$ cat src/rtl/ifetch_dual.sv
// Dual-port instruction fetch: issues pc/pc+4 pairs to the ROM and queues the responses in order.
// Optional performance counters are compiled in when IFETCH_PERF_EN is defined.
module ifetch_dual #(
    parameter logic [31:0] RESET_PC = 32'h00000000,
    parameter int          QDEPTH   = 4,
    parameter logic [31:0] NOP      = 32'h00000013
) (
    input  logic        clk,
    input  logic        reset,
    output logic [31:0] addrA,
    output logic [31:0] addrB,
    input  logic [31:0] doutA,
    input  logic [31:0] doutB,
    input  logic        redirect_valid,
    input  logic [31:0] redirect_pc,
    output logic        out_valid,
    input  logic        out_ready,
    output logic [31:0] out_inst,
    output logic [31:0] out_pc
`ifdef IFETCH_PERF_EN
    ,
    output logic [31:0] perf_issued,
    output logic [31:0] perf_flushed
`endif
);

    localparam int AW = $clog2(QDEPTH);

    logic [31:0]   pc;
    logic [31:0]   pc_p1;
    logic          vld_p1;
    logic [AW-1:0] head;
    logic [AW-1:0] tail;
    logic [AW-1:0] tail_nx;
    logic [AW:0]   count;
    logic [AW+2:0] demand;
    logic          issue;
    logic          push;
    logic          pop;

    logic [31:0]   q_inst [QDEPTH];
    logic [31:0]   q_pc   [QDEPTH];

    // Issue stage (p0): the pending pair is reserved before the pop is credited
    assign demand  = {2'b00, count} + {{(AW+1){1'b0}}, vld_p1, 1'b0} + (AW+3)'(2);
    assign issue   = !reset && !redirect_valid && (demand <= (AW+3)'(QDEPTH));
    assign addrA   = pc;
    assign addrB   = pc + 32'd4;

    assign out_valid = (count != '0);
    assign pop       = out_valid && out_ready;
    assign push      = vld_p1 && !redirect_valid && !reset;
    assign tail_nx   = tail + 1'b1;
    assign out_inst  = out_valid ? q_inst[head] : NOP;
    assign out_pc    = out_valid ? q_pc[head]   : 32'd0;

    always_ff @(posedge clk) begin
        if (reset) begin
            pc     <= RESET_PC;
            vld_p1 <= 1'b0;
        end else if (redirect_valid) begin
            pc     <= {redirect_pc[31:2], 2'b00};
            vld_p1 <= 1'b0;
        end else begin
            if (issue)
                pc <= pc + 32'd8;
            vld_p1 <= issue;
        end
    end

    always_ff @(posedge clk) begin
        if (issue)
            pc_p1 <= pc;
    end

    // Capture stage (p1): ROM data returns one cycle after issue, A ahead of B
    always_ff @(posedge clk) begin
        if (push) begin
            q_inst[tail]    <= doutA;
            q_pc[tail]      <= pc_p1;
            q_inst[tail_nx] <= doutB;
            q_pc[tail_nx]   <= pc_p1 + 32'd4;
        end
    end

    always_ff @(posedge clk) begin
        if (reset || redirect_valid) begin
            head  <= '0;
            tail  <= '0;
            count <= '0;
        end else begin
            if (push)
                tail <= tail + AW'(2);
            if (pop)
                head <= head + 1'b1;
            case ({push, pop})
                2'b11:   count <= count + 1'b1;
                2'b10:   count <= count + (AW+1)'(2);
                2'b01:   count <= count - 1'b1;
                default: count <= count;
            endcase
        end
    end

`ifdef IFETCH_PERF_EN
    function automatic logic [31:0] sat_add(input logic [31:0] a, input logic [31:0] b);
        logic [32:0] s;
        s = {1'b0, a} + {1'b0, b};
        return s[32] ? 32'hFFFFFFFF : s[31:0];
    endfunction

    always_ff @(posedge clk) begin
        if (reset) begin
            perf_issued  <= '0;
            perf_flushed <= '0;
        end else begin
            if (issue)
                perf_issued <= sat_add(perf_issued, 32'd2);
            if (redirect_valid)
                perf_flushed <= sat_add(perf_flushed, 32'(count) + (vld_p1 ? 32'd2 : 32'd0));
        end
    end
`endif

endmodule

$ cat config.mk
export PLATFORM = asap7
export DESIGN_NAME = ifetch_dual
export DESIGN_NICKNAME = d
export VERILOG_FILES = /design/src/rtl/ifetch_dual.sv
export SDC_FILE = /design/constraint.sdc
export NUM_CORES = 1
export LEC_CHECK = 0
export ABC_AREA = 0
export BUFFER_PORTS_ARGS = -buffer_cell BUFx2_ASAP7_75t_R
export CORE_MARGIN = 1
export CORE_UTILIZATION = 60
export CORNER = WC
export DETAILED_ROUTE_END_ITERATION = 16
export GPL_TIMING_DRIVEN = 0
export MAX_ROUTING_LAYER = M5
export PLACE_DENSITY = 0.81
export REMOVE_ABC_BUFFERS = 1
export SYNTH_ARGS = -nofsm -noshare
export SYNTH_HDL_FRONTEND = slang
export SYNTH_SLANG_ARGS = --single-unit
$ cat constraint.sdc
# times in ps, capacitances in fF
create_clock -name clk -period 770 [get_ports clk]
set_input_delay 115.5 -clock clk [delete_from_list [all_inputs] [get_ports clk]]
set_output_delay 115.5 -clock clk [all_outputs]
set_load 0.5 [all_outputs]
==> results of run 1 <==
registers in the layout (all words and copies together), names as in the netlist, named ones only:
signal  flops
q_pc      120
q_inst    128
tail        1
pc_p1      30
addrA      30
head        2
vld_p1      1
count       3
Yosys cell counts (all sizes together) (17+ instances only):
cell | n | area share (%)
AOI21 | 28 | 1.4
NAND2 | 196 | 7.4
OA211 | 138 | 7.0
DFFHQN | 317 | 40
XNOR2 | 30 | 2.1
NOR2 | 113 | 4.3
OR3 | 49 | 1.9
OR4 | 40 | 1.8
OA21 | 143 | 6.3
OAI21 | 18 | 0.91
AND2 | 132 | 5.0
INV | 181 | 3.4
XOR2 | 17 | 1.2
BUF | 168 | 5.5
AO21 | 183 | 6.9
power by group through the flow:
stage	clock, mW	combinational [mW]	sequential (mW)
CTS	0.317	0.217	0.549
detailed placement	0	0.212	0.562
finish	0.316	0.221	0.549
floorplan	0	0.186	0.556
global placement	0	0.218	0.561
global route	0.331	0.233	0.553
metrics by stage:
stage	setup WS (ps)	area (µm²)	std cells	total power, mW
finish	18.39	268.7	2274	1.086
CTS	1.279	264.6	2219	1.083
floorplan	-915.0	218.8	1680	0.7412
detailed placement	1.536	252.0	2114	0.7737
global placement	-1276	239.0	2044	0.7785
global route	-6.757	268.7	2274	1.117
how the worst max path moves through the flow:
stage	start	to	slack [ps]	cells past startpoint
finish	addrA[15]	addrB[29]	18	6
global route	addrA[3]	addrB[29]	-7	6
CTS	addrA[3]	addrB[25]	1	7
detailed placement	redirect_valid	q_inst[1][22]	2	12
global placement	flip-flop	out_inst[12]	-1276	3
floorplan	flip-flop	out_inst[10]	-915	2
timing repair:
item	4_1_cts	5_1_grt
hold endpoints to repair	24	49
setup buffers	11	6
pin swaps	3	4
resized for setup	8	7
cloned	0	0
hold buffers	24	49
endpoints found under the setup margin	20	49
logic make-up after synthesis:
kind of cell / count (synthesis)
AND/OR/NAND/NOR: 569
AO/OA/AOI/OAI: 559
buffers and inverters: 349
flip-flops: 317
XOR/XNOR: 47
adder cells (fa/ha/maj): 1
other: 1
metal layers:
metal	GRT usage, %	vias up	routed length (µm)
M3	26.02	1023	2411
M2	30.40	9036	1893
M1	-	6647	-
M7	-	-	0
M5	2.552	0	152
M4	3.849	158	617
M6	-	0	0
final cells by class:
type / count / area [µm²]
clock buffers: 69 / 9.769
clock inverters: 1 / 0.07290
fillers: 1922 / 112.4
inverters: 181 / 8.004
multi-input cells: 1176 / 118.2
flip-flops and latches: 317 / 92.54
well taps: 144 / 4.199
tie cells: 6 / 0.2624
repair buffers: 380 / 35.60
==> impl_metrics.csv, run 1 <==
group,metric,value,unit
global_routing,grt.total_usage,16.79,%
outcome,status,"completed",
routing,vias,16860,
worst_hold_path,min-delay-path-class,"input port to flip-flop",
placed_design,place_hpwl,3579,µm
sta,worstMarginPinSlew,265.3,ps
critical_path,r2r-start,"vld_p1",
run,drv_cap,0,
synthesis,ys_types,36,
synthesis,async_reset_ff_share,0,%
floorplan,die_y,21.63,µm
power_and_ir_drop,clkPwrFrac,29.1,%
critical_path,regToRegSetupSlack,97,ps
synthesis,synth_comb_area_leader,"compound AO/OA/AOI/OAI gates",
sta,finalHoldViolCount,0,
worst_hold_path,hold_end,"addrA[2]",
critical_path,path_cells,"OR4x1 -> OR4x2 -> OR4x2 -> OR4x1 -> XNOR2x1 -> BUFx3",
synthesis,ys_warn_count,1,
power_and_ir_drop,peakVddDrop,0.001521,V
floorplan,start_util,60.67,%
clock_network,clk_pin_slew,24,ps
floorplan,rows,72,
routing,drcViolationCount,0,
critical_path,cp_max_fo,7,
synthesis,synth_area,231.2,µm²
critical_path,rr_worst_depth,11,
critical_path,cp.arrival,636,ps
layout,fin_util,70.51,%
sta,finalCritPeriodShare,97.61,%
layout,final_nets,2202,
synthesis,synthFlopType,"DFFHQNx1",
global_routing,grt_pass1_vias,15580,
global_routing,grt_overflow_total,0,
synthesis,synth_compound_area_share,25.74,%
worst_hold_path,worstHoldStart,"redirect_pc[2]",
routing,firstDrtPassIters,4,
layout,layout_common_cells,"315 x BUFx2, 312 x DFFHQNx1, 196 x NAND2x1",
placed_design,gp_congestion,0.5976,
critical_path,critPathLaunchType,"flip-flop",
critical_path,cp.required,655,ps
floorplan,die_x,21.63,µm
power_and_ir_drop,power.share.combinational,20.4,%
synthesis,synth_cells,1843,
sta,rsz0062_at_grt,"yes",
routing,wire_per_inst,2.232,µm
sta,finClkSkew,12.23,ps
clock_network,clockBufferDepth,3,
sta,max_freq,1.330,GHz
power_and_ir_drop,switching_share,25.06,%
layout,drive_gt1_share,44.69,%
power_and_ir_drop,p_leak,3682,nW
power_and_ir_drop,p_int,0.8102,mW
layout,syn_to_final_growth,16.23,%
sta,timing.hold.ws,19.32,ps
layout,num_antenna_cells,0,
clock_network,clock_latency,145,ps
floorplan,die-area,467.8,µm²
synthesis,yosys.area_share.simple,22.05,%
global_routing,grt_pass1_wl,7834,µm
critical_path,cp_top_family,"simple AND/OR/NAND/NOR gates",
routing,ant_nets,0,
synthesis,synth_xor_area_share,3.273,%
sta,slew-limit-headroom,17.11,%
clock_network,cts_tree,"done",
sta,maxSlewViolCount,0,
clock_network,htreeDepth,2,
placed_design,portBuffers,220,
synthesis,ys_seq_area_share,39.98,%
clock_network,root_buffer,"BUFx4",
routing,avgViaCountPerCell,7.416,
critical_path,timing.rr.end,"q_inst[1][14]",
critical_path,cp_slowest_stage_delay,111,ps
critical_path,path_class,"flip-flop to output port",
sta,setup_viol,0,
synthesis,synth_seq_cells,317,
floorplan,ios,229,
sta,min_period,751.6,ps
critical_path,crit_path_end_kind,"output port",
synthesis,syn_area_per_cell,0.1254,µm²
power_and_ir_drop,pwr-share-seq,50.5,%
synthesis,synth_adder_area_share,0.05676,%
global_routing,grt_max_degree,38,
clock_network,cts_buffers,40,
critical_path,path_buf_inv,1,
clock_network,cts.sinks,317,
routing,drt-total-wl,5075,µm
power_and_ir_drop,p_sw,0.2722,mW
worst_hold_path,hold_depth,2,
routing,drtIter0Drc,365,
critical_path,cpMaxStageDelayCell,"DFFHQNx1",
floorplan,core_area,381.1,µm²
layout,final_common_cell,"BUFx2",
sta,tns,0,ps
power_and_ir_drop,power_density,4042,nW/µm²
(Power assumes the default switching activity.)
==> run 2, diff against run 1 <==
--- a/config.mk
+++ b/config.mk
@@ -12,7 +12,6 @@
 export CORNER = WC
 export DETAILED_ROUTE_END_ITERATION = 16
 export GPL_TIMING_DRIVEN = 0
-export MAX_ROUTING_LAYER = M5
 export PLACE_DENSITY = 0.81
 export REMOVE_ABC_BUFFERS = 1
 export SYNTH_ARGS = -nofsm -noshare
==> run 2 against run 1 <==
Against the previous run: setup slack got worse by 1.2 ps; worst hold slack got worse by 0.87 ps; first-iteration DRC count decreased by 12%; maximum frequency decreased by 0.16%; wire length unchanged; power about the same; sequential cell count unchanged; sequential share of layout area unchanged; sequential power about the same; register-to-register slack improved by 2 ps; largest power group unchanged.
==> impl_metrics.csv, run 2 (synthesized netlist as in run 1, its figures left out) <==
group,metric,value,unit
outcome,status,"completed",
sta,finalHoldViolCount,0,
sta,setup_viol,0,
global_routing,grt_overflow_total,0,
layout,layout_common_cells,"315 x BUFx2, 312 x DFFHQNx1, 196 x NAND2x1",
critical_path,path_class,"flip-flop to output port",
critical_path,path_buf_inv,1,
critical_path,cp_max_fo,7,
worst_hold_path,hold_end,"addrA[2]",
worst_hold_path,worstHoldStart,"redirect_pc[2]",
critical_path,regToRegSetupSlack,98,ps
clock_network,htreeDepth,2,
critical_path,path_cells,"OR5x2 -> OR4x2 -> OR4x2 -> OR4x1 -> XNOR2x1 -> BUFx3",
routing,drcViolationCount,0,
layout,num_antenna_cells,0,
critical_path,rr_worst_depth,11,
power_and_ir_drop,p_leak,3682,nW
routing,avgViaCountPerCell,7.497,
power_and_ir_drop,power.share.combinational,20.4,%
worst_hold_path,hold_depth,2,
sta,min_period,752.8,ps
critical_path,cp_top_family,"simple AND/OR/NAND/NOR gates",
clock_network,cts.sinks,317,
layout,final_common_cell,"BUFx2",
layout,syn_to_final_growth,16.23,%
sta,timing.hold.ws,18.45,ps
sta,max_freq,1.328,GHz
critical_path,cpMostUsedCell,"OR4x2",
floorplan,die_x,21.63,µm
layout,drive_gt1_share,44.69,%
sta,worstMarginPinSlew,269.2,ps
critical_path,cp.required,655,ps
floorplan,die-area,467.8,µm²
routing,drtIter0Drc,320,
critical_path,cp.arrival,637,ps
clock_network,clk_pin_slew,24,ps
floorplan,die_y,21.63,µm
clock_network,root_buffer,"BUFx4",
run,drv_cap,0,
clock_network,clockBufferDepth,3,
placed_design,portBuffers,220,
power_and_ir_drop,p_int,0.8102,mW
power_and_ir_drop,power_density,4041,nW/µm²
routing,firstDrtPassIters,4,
clock_network,clock_latency,145,ps
placed_design,gp_congestion,0.5457,
clock_network,cts_buffers,40,
placed_design,dp.cells,2114,
critical_path,r2r-start,"vld_p1",
critical_path,critPathLaunchType,"flip-flop",
sta,slew-limit-headroom,15.89,%
layout,reg_top3,"q_inst: 128 flops, q_pc: 120 flops",
placed_design,place_hpwl,3579,µm
critical_path,crit_path_end_kind,"output port",
power_and_ir_drop,p_sw,0.2719,mW
sta,finalCritPeriodShare,97.76,%
layout,finalNonFillerCells,2274,
floorplan,rows,72,
worst_hold_path,min-delay-path-class,"input port to flip-flop",
sta,finClkSkew,11.97,ps
floorplan,start_util,60.67,%
global_routing,grt_pass1_wl,7845,µm
sta,maxSlewViolCount,0,
power_and_ir_drop,peakVddDrop,0.001514,V
critical_path,cp_slowest_stage_delay,98,ps
critical_path,cpMaxStageDelayCell,"DFFHQNx2",
power_and_ir_drop,pwr-share-seq,50.5,%
global_routing,grt_max_degree,38,
layout,top_register,"q_inst",
routing,vias,17050,
critical_path,timing.rr.end,"q_inst[1][14]",
global_routing,grt_pass1_vias,15580,
layout,largest_reg_flops,128,
floorplan,core_area,381.1,µm²
power_and_ir_drop,clkPwrFrac,29.1,%
routing,drt-total-wl,5075,µm
clock_network,cts_tree,"done",
routing,ant_nets,0,
floorplan,ios,229,
layout,final_nets,2202,
power_and_ir_drop,switching_share,25.04,%
routing,wire_per_inst,2.232,µm
global_routing,grt.total_usage,12.89,%
sta,rsz0062_at_grt,"yes",
layout,fin_util,70.51,%
[run 2: cell counts in the layout (fill, tap and decap cells not counted)]
No cell type changed its count.
[run 2: worst max path at each step]
stage | from | to | slack, ps | cells after the start
after floorplan | flip-flop | out_inst[10] | -915 | 2
after global placement | flip-flop | out_inst[12] | -1276 | 3
after detailed placement | redirect_valid | q_inst[1][22] | 2 | 12
after CTS | addrA[3] | addrB[25] | 1 | 7
after global routing | addrA[3] | addrB[29] | -7 | 6
final | addrA[3] | addrB[29] | 17 | 6
[run 2: final cells by class]
class,count,area [µm²]
well taps,144,4.199
multi-input cells,1176,118.2
inverters,181,8.004
repair buffers,380,35.60
fillers,1922,112.4
tie cells,6,0.2624
clock inverters,1,0.07290
flip-flops and latches,317,92.54
clock buffers,69,9.769
[run 2: per-stage QoR]
step	power [mW]	setup slack [ps]	setup TNS, ps	area, µm²
6_report	1.086	17.22	0	268.7
5_1_grt	1.117	-6.776	-12.41	268.7
4_1_cts	1.083	1.372	0	264.5
3_5_place_dp	0.7737	1.725	0	252.0
3_3_place_gp	0.7785	-1276	-299959	239.0
2_1_floorplan	0.7412	-915.0	-166377	218.8
[run 2: power groups by stage]
stage / combinational (mW) / sequential (mW) / clock [mW]
after floorplan: 0.186 / 0.556 / 0
after global placement: 0.218 / 0.561 / 0
after detailed placement: 0.212 / 0.562 / 0
after CTS: 0.217 / 0.549 / 0.317
after global routing: 0.233 / 0.553 / 0.331
final: 0.221 / 0.549 / 0.316
[run 2: what timing repair did]
action / 4_1_cts / 5_1_grt
hold buffers: 23 / 50
gates cloned: 0 / 0
pin swaps: 3 / 4
gates resized for setup: 8 / 7
setup endpoints to repair: 20 / 49
setup buffers: 11 / 6
endpoints found under the hold margin: 23 / 50
[run 2: routing by layer]
metal / global-route usage, % / part of all wire [%] / wire (µm)
M4: 4.328 / 13 / 674
M3: 26.27 / 48 / 2427
M7: 0 / 0 / 0
M2: 29.96 / 36 / 1838
M5: 2.211 / 2.6 / 134
M6: 0 / 0 / 0
[run 2: worst register-to-register path, stage delays in order (launching register included)]
cell and delay, ps:
DFFHQNx1 111, OR3x1 108, NOR2x1 100, BUFx6f 60, BUFx6f 39, BUFx6f 40, BUFx6f 37, BUFx6f 37
BUFx6f 38, BUFx6f 37, NOR2x1 20, AO21x1 35
==> run 3, diff against run 2 <==
--- a/config.mk
+++ b/config.mk
@@ -13,6 +13,7 @@
 export DETAILED_ROUTE_END_ITERATION = 16
 export GPL_TIMING_DRIVEN = 0
 export PLACE_DENSITY = 0.81
+export RECOVER_POWER = 100
 export REMOVE_ABC_BUFFERS = 1
 export SYNTH_ARGS = -nofsm -noshare
 export SYNTH_HDL_FRONTEND = slang
==> run 3 against run 2 <==
Against the previous run: cell area about the same; sequential power about the same; sequential cell count unchanged; global-route usage unchanged; worst hold slack better by 0.56 ps; critical path type unchanged; final cell count unchanged; sequential share of layout area about the same; combinational power about the same; critical path depth unchanged.
==> impl_metrics.csv, run 3 (synthesized netlist as in run 1, its figures left out) <==
group,metric,value,unit
placed_design,place_hpwl,3579,µm
sta,slew-limit-headroom,15.22,%
floorplan,die_y,21.63,µm
routing,firstDrtPassIters,4,
sta,maxSlewViolCount,0,
critical_path,cp_max_fo,7,
layout,finalNonFillerCells,2274,
power_and_ir_drop,clkPwrFrac,29.1,%
floorplan,start_util,60.67,%
power_and_ir_drop,power_density,4042,nW/µm²
clock_network,clock_latency,145,ps
critical_path,path_cells,"OR4x1 -> OR4x2 -> OR4x2 -> OR4x1 -> XNOR2x1 -> BUFx3",
global_routing,grt_pass1_vias,15580,
layout,largest_reg_flops,128,
sta,setup_viol,0,
layout,reg_top3,"q_inst: 128 flops, q_pc: 120 flops",
power_and_ir_drop,switching_share,25.03,%
clock_network,htreeDepth,2,
power_and_ir_drop,p_sw,0.2717,mW
sta,min_period,753.5,ps
sta,rsz0062_at_grt,"yes",
power_and_ir_drop,power.share.combinational,20.3,%
floorplan,ios,229,
sta,worstMarginPinSlew,271.3,ps
placed_design,portBuffers,220,
critical_path,cpMaxStageDelayCell,"DFFHQNx1",
layout,final_nets,2202,
clock_network,clk_pin_slew,24,ps
routing,avgViaCountPerCell,7.512,
sta,finalCritPeriodShare,97.85,%
layout,syn_to_final_growth,16.16,%
placed_design,dp.cells,2114,
global_routing,gr-usage-m4,4.328,%
global_routing,grt_overflow_total,0,
critical_path,critPathLaunchType,"flip-flop",
clock_network,cts_buffers,40,
critical_path,path_class,"flip-flop to output port",
global_routing,grt_max_degree,38,
global_routing,top_usage_layer,"M2",
placed_design,gp_congestion,0.5457,
worst_hold_path,min-delay-path-class,"input port to flip-flop",
outcome,status,"completed",
floorplan,die-area,467.8,µm²
global_routing,use_m2,29.96,%
routing,wire_per_inst,2.231,µm
routing,vias,17080,
layout,drive_gt1_share,44.65,%
layout,num_antenna_cells,0,
critical_path,cp_slowest_stage_delay,111,ps
routing,m3_length,2419,µm
layout,layout_common_cells,"317 x BUFx2, 313 x DFFHQNx1, 196 x NAND2x1",
floorplan,core_area,381.1,µm²
sta,finalHoldViolCount,0,
floorplan,die_x,21.63,µm
sta,finClkSkew,11.64,ps
clock_network,root_buffer,"BUFx4",
clock_network,clockBufferDepth,3,
clock_network,cts.sinks,317,
layout,final_common_cell,"BUFx2",
global_routing,m3_usage,26.27,%
power_and_ir_drop,p_int,0.8100,mW
power_and_ir_drop,p_leak,3677,nW
global_routing,grt_pass1_wl,7845,µm
routing,drt-total-wl,5074,µm
power_and_ir_drop,power.total,1.085,mW
routing,ant_nets,0,
layout,fillCellCount,1926,
critical_path,cp.arrival,638,ps
sta,max_freq,1.327,GHz
routing,drt-m2-wl,1833,µm
layout,top_register,"q_inst",
routing,drtIter0Drc,340,
sta,tns,0,ps
power_and_ir_drop,pwr-share-seq,50.6,%
run,drv_cap,0,
power_and_ir_drop,peakVddDrop,0.001514,V
critical_path,crit_path_end_kind,"output port",
floorplan,rows,72,
critical_path,cp.required,655,ps
global_routing,grt.total_usage,12.89,%
routing,drcViolationCount,0,
clock_network,cts_tree,"done",
routing,wl_m4,685,µm
critical_path,regToRegSetupSlack,99,ps
-- run 3: cell types whose count changed in the layout (fill, tap and decap cells not counted) --
cell / delta
DFFHQNx1: +1
DFFHQNx2: -1
BUFx6f: -2
BUFx2: +2
-- run 3: routing by layer --
metal	vias to the layer above	share of wire [%]
M7	-	0
M6	0	0
M5	0	2.7
M4	162	14
M3	1127	48
M2	9147	36
M1	6647	-
-- run 3: worst paths after layout --
path / start / to / cells after the start
setup reg to reg: vld_p1 / q_inst[1][14] / 11
hold / removal: redirect_pc[2] / addrA[2] / 2
setup / recovery: addrA[15] / addrB[29] / 6
hold reg to reg: q_pc[3][26] / q_pc[3][26] / 1
-- run 3: power by group through the flow --
stage | logic [mW] | clock network (mW) | registers, mW
floorplan | 0.186 | 0 | 0.556
global placement | 0.218 | 0 | 0.561
detailed placement | 0.212 | 0 | 0.562
CTS | 0.217 | 0.317 | 0.549
global route | 0.232 | 0.331 | 0.553
finish | 0.221 | 0.316 | 0.549
-- run 3: critical path: cells and delay by family, from the launching register on --
family                    cells  cell delay, ps
xor gates and xnor gates      1              37
buffers and inverters         1              29
DFF                           1             111
and+or+nand+nor               4             314
-- run 3: layout make-up --
class / instances / area, µm² / share of cell area (%)
clock buffer: 69 / 9.769 / 3.638
clock inverter: 1 / 0.07290 / 0.02715
inverter: 181 / 8.004 / 2.981
multi-input combinational: 1176 / 118.2 / 44.03
sequential: 317 / 92.52 / 34.46
tap: 144 / 4.199 / 1.564
tie: 6 / 0.2624 / 0.09773
timing repair buffer: 380 / 35.46 / 13.20
-- run 3: per-stage QoR --
step	instance area [µm²]	setup slack [ps]	util [%]	hold WS [ps]
floorplan	218.8	-915.0	-	74.78
CTS	264.5	1.372	69.41	0.02011
global route	268.5	-6.776	70.47	5.255
finish	268.5	16.53	70.47	19.01
global placement	239.0	-1276	62.73	77.05
detailed placement	252.0	1.725	66.12	77.58
-- run 3: timing repair --
action	in CTS	in global routing
endpoints found under the hold margin	23	50
setup buffers	11	6
setup endpoints to repair	20	49
resized for setup	8	7
hold buffers	23	50
pin swaps	3	4
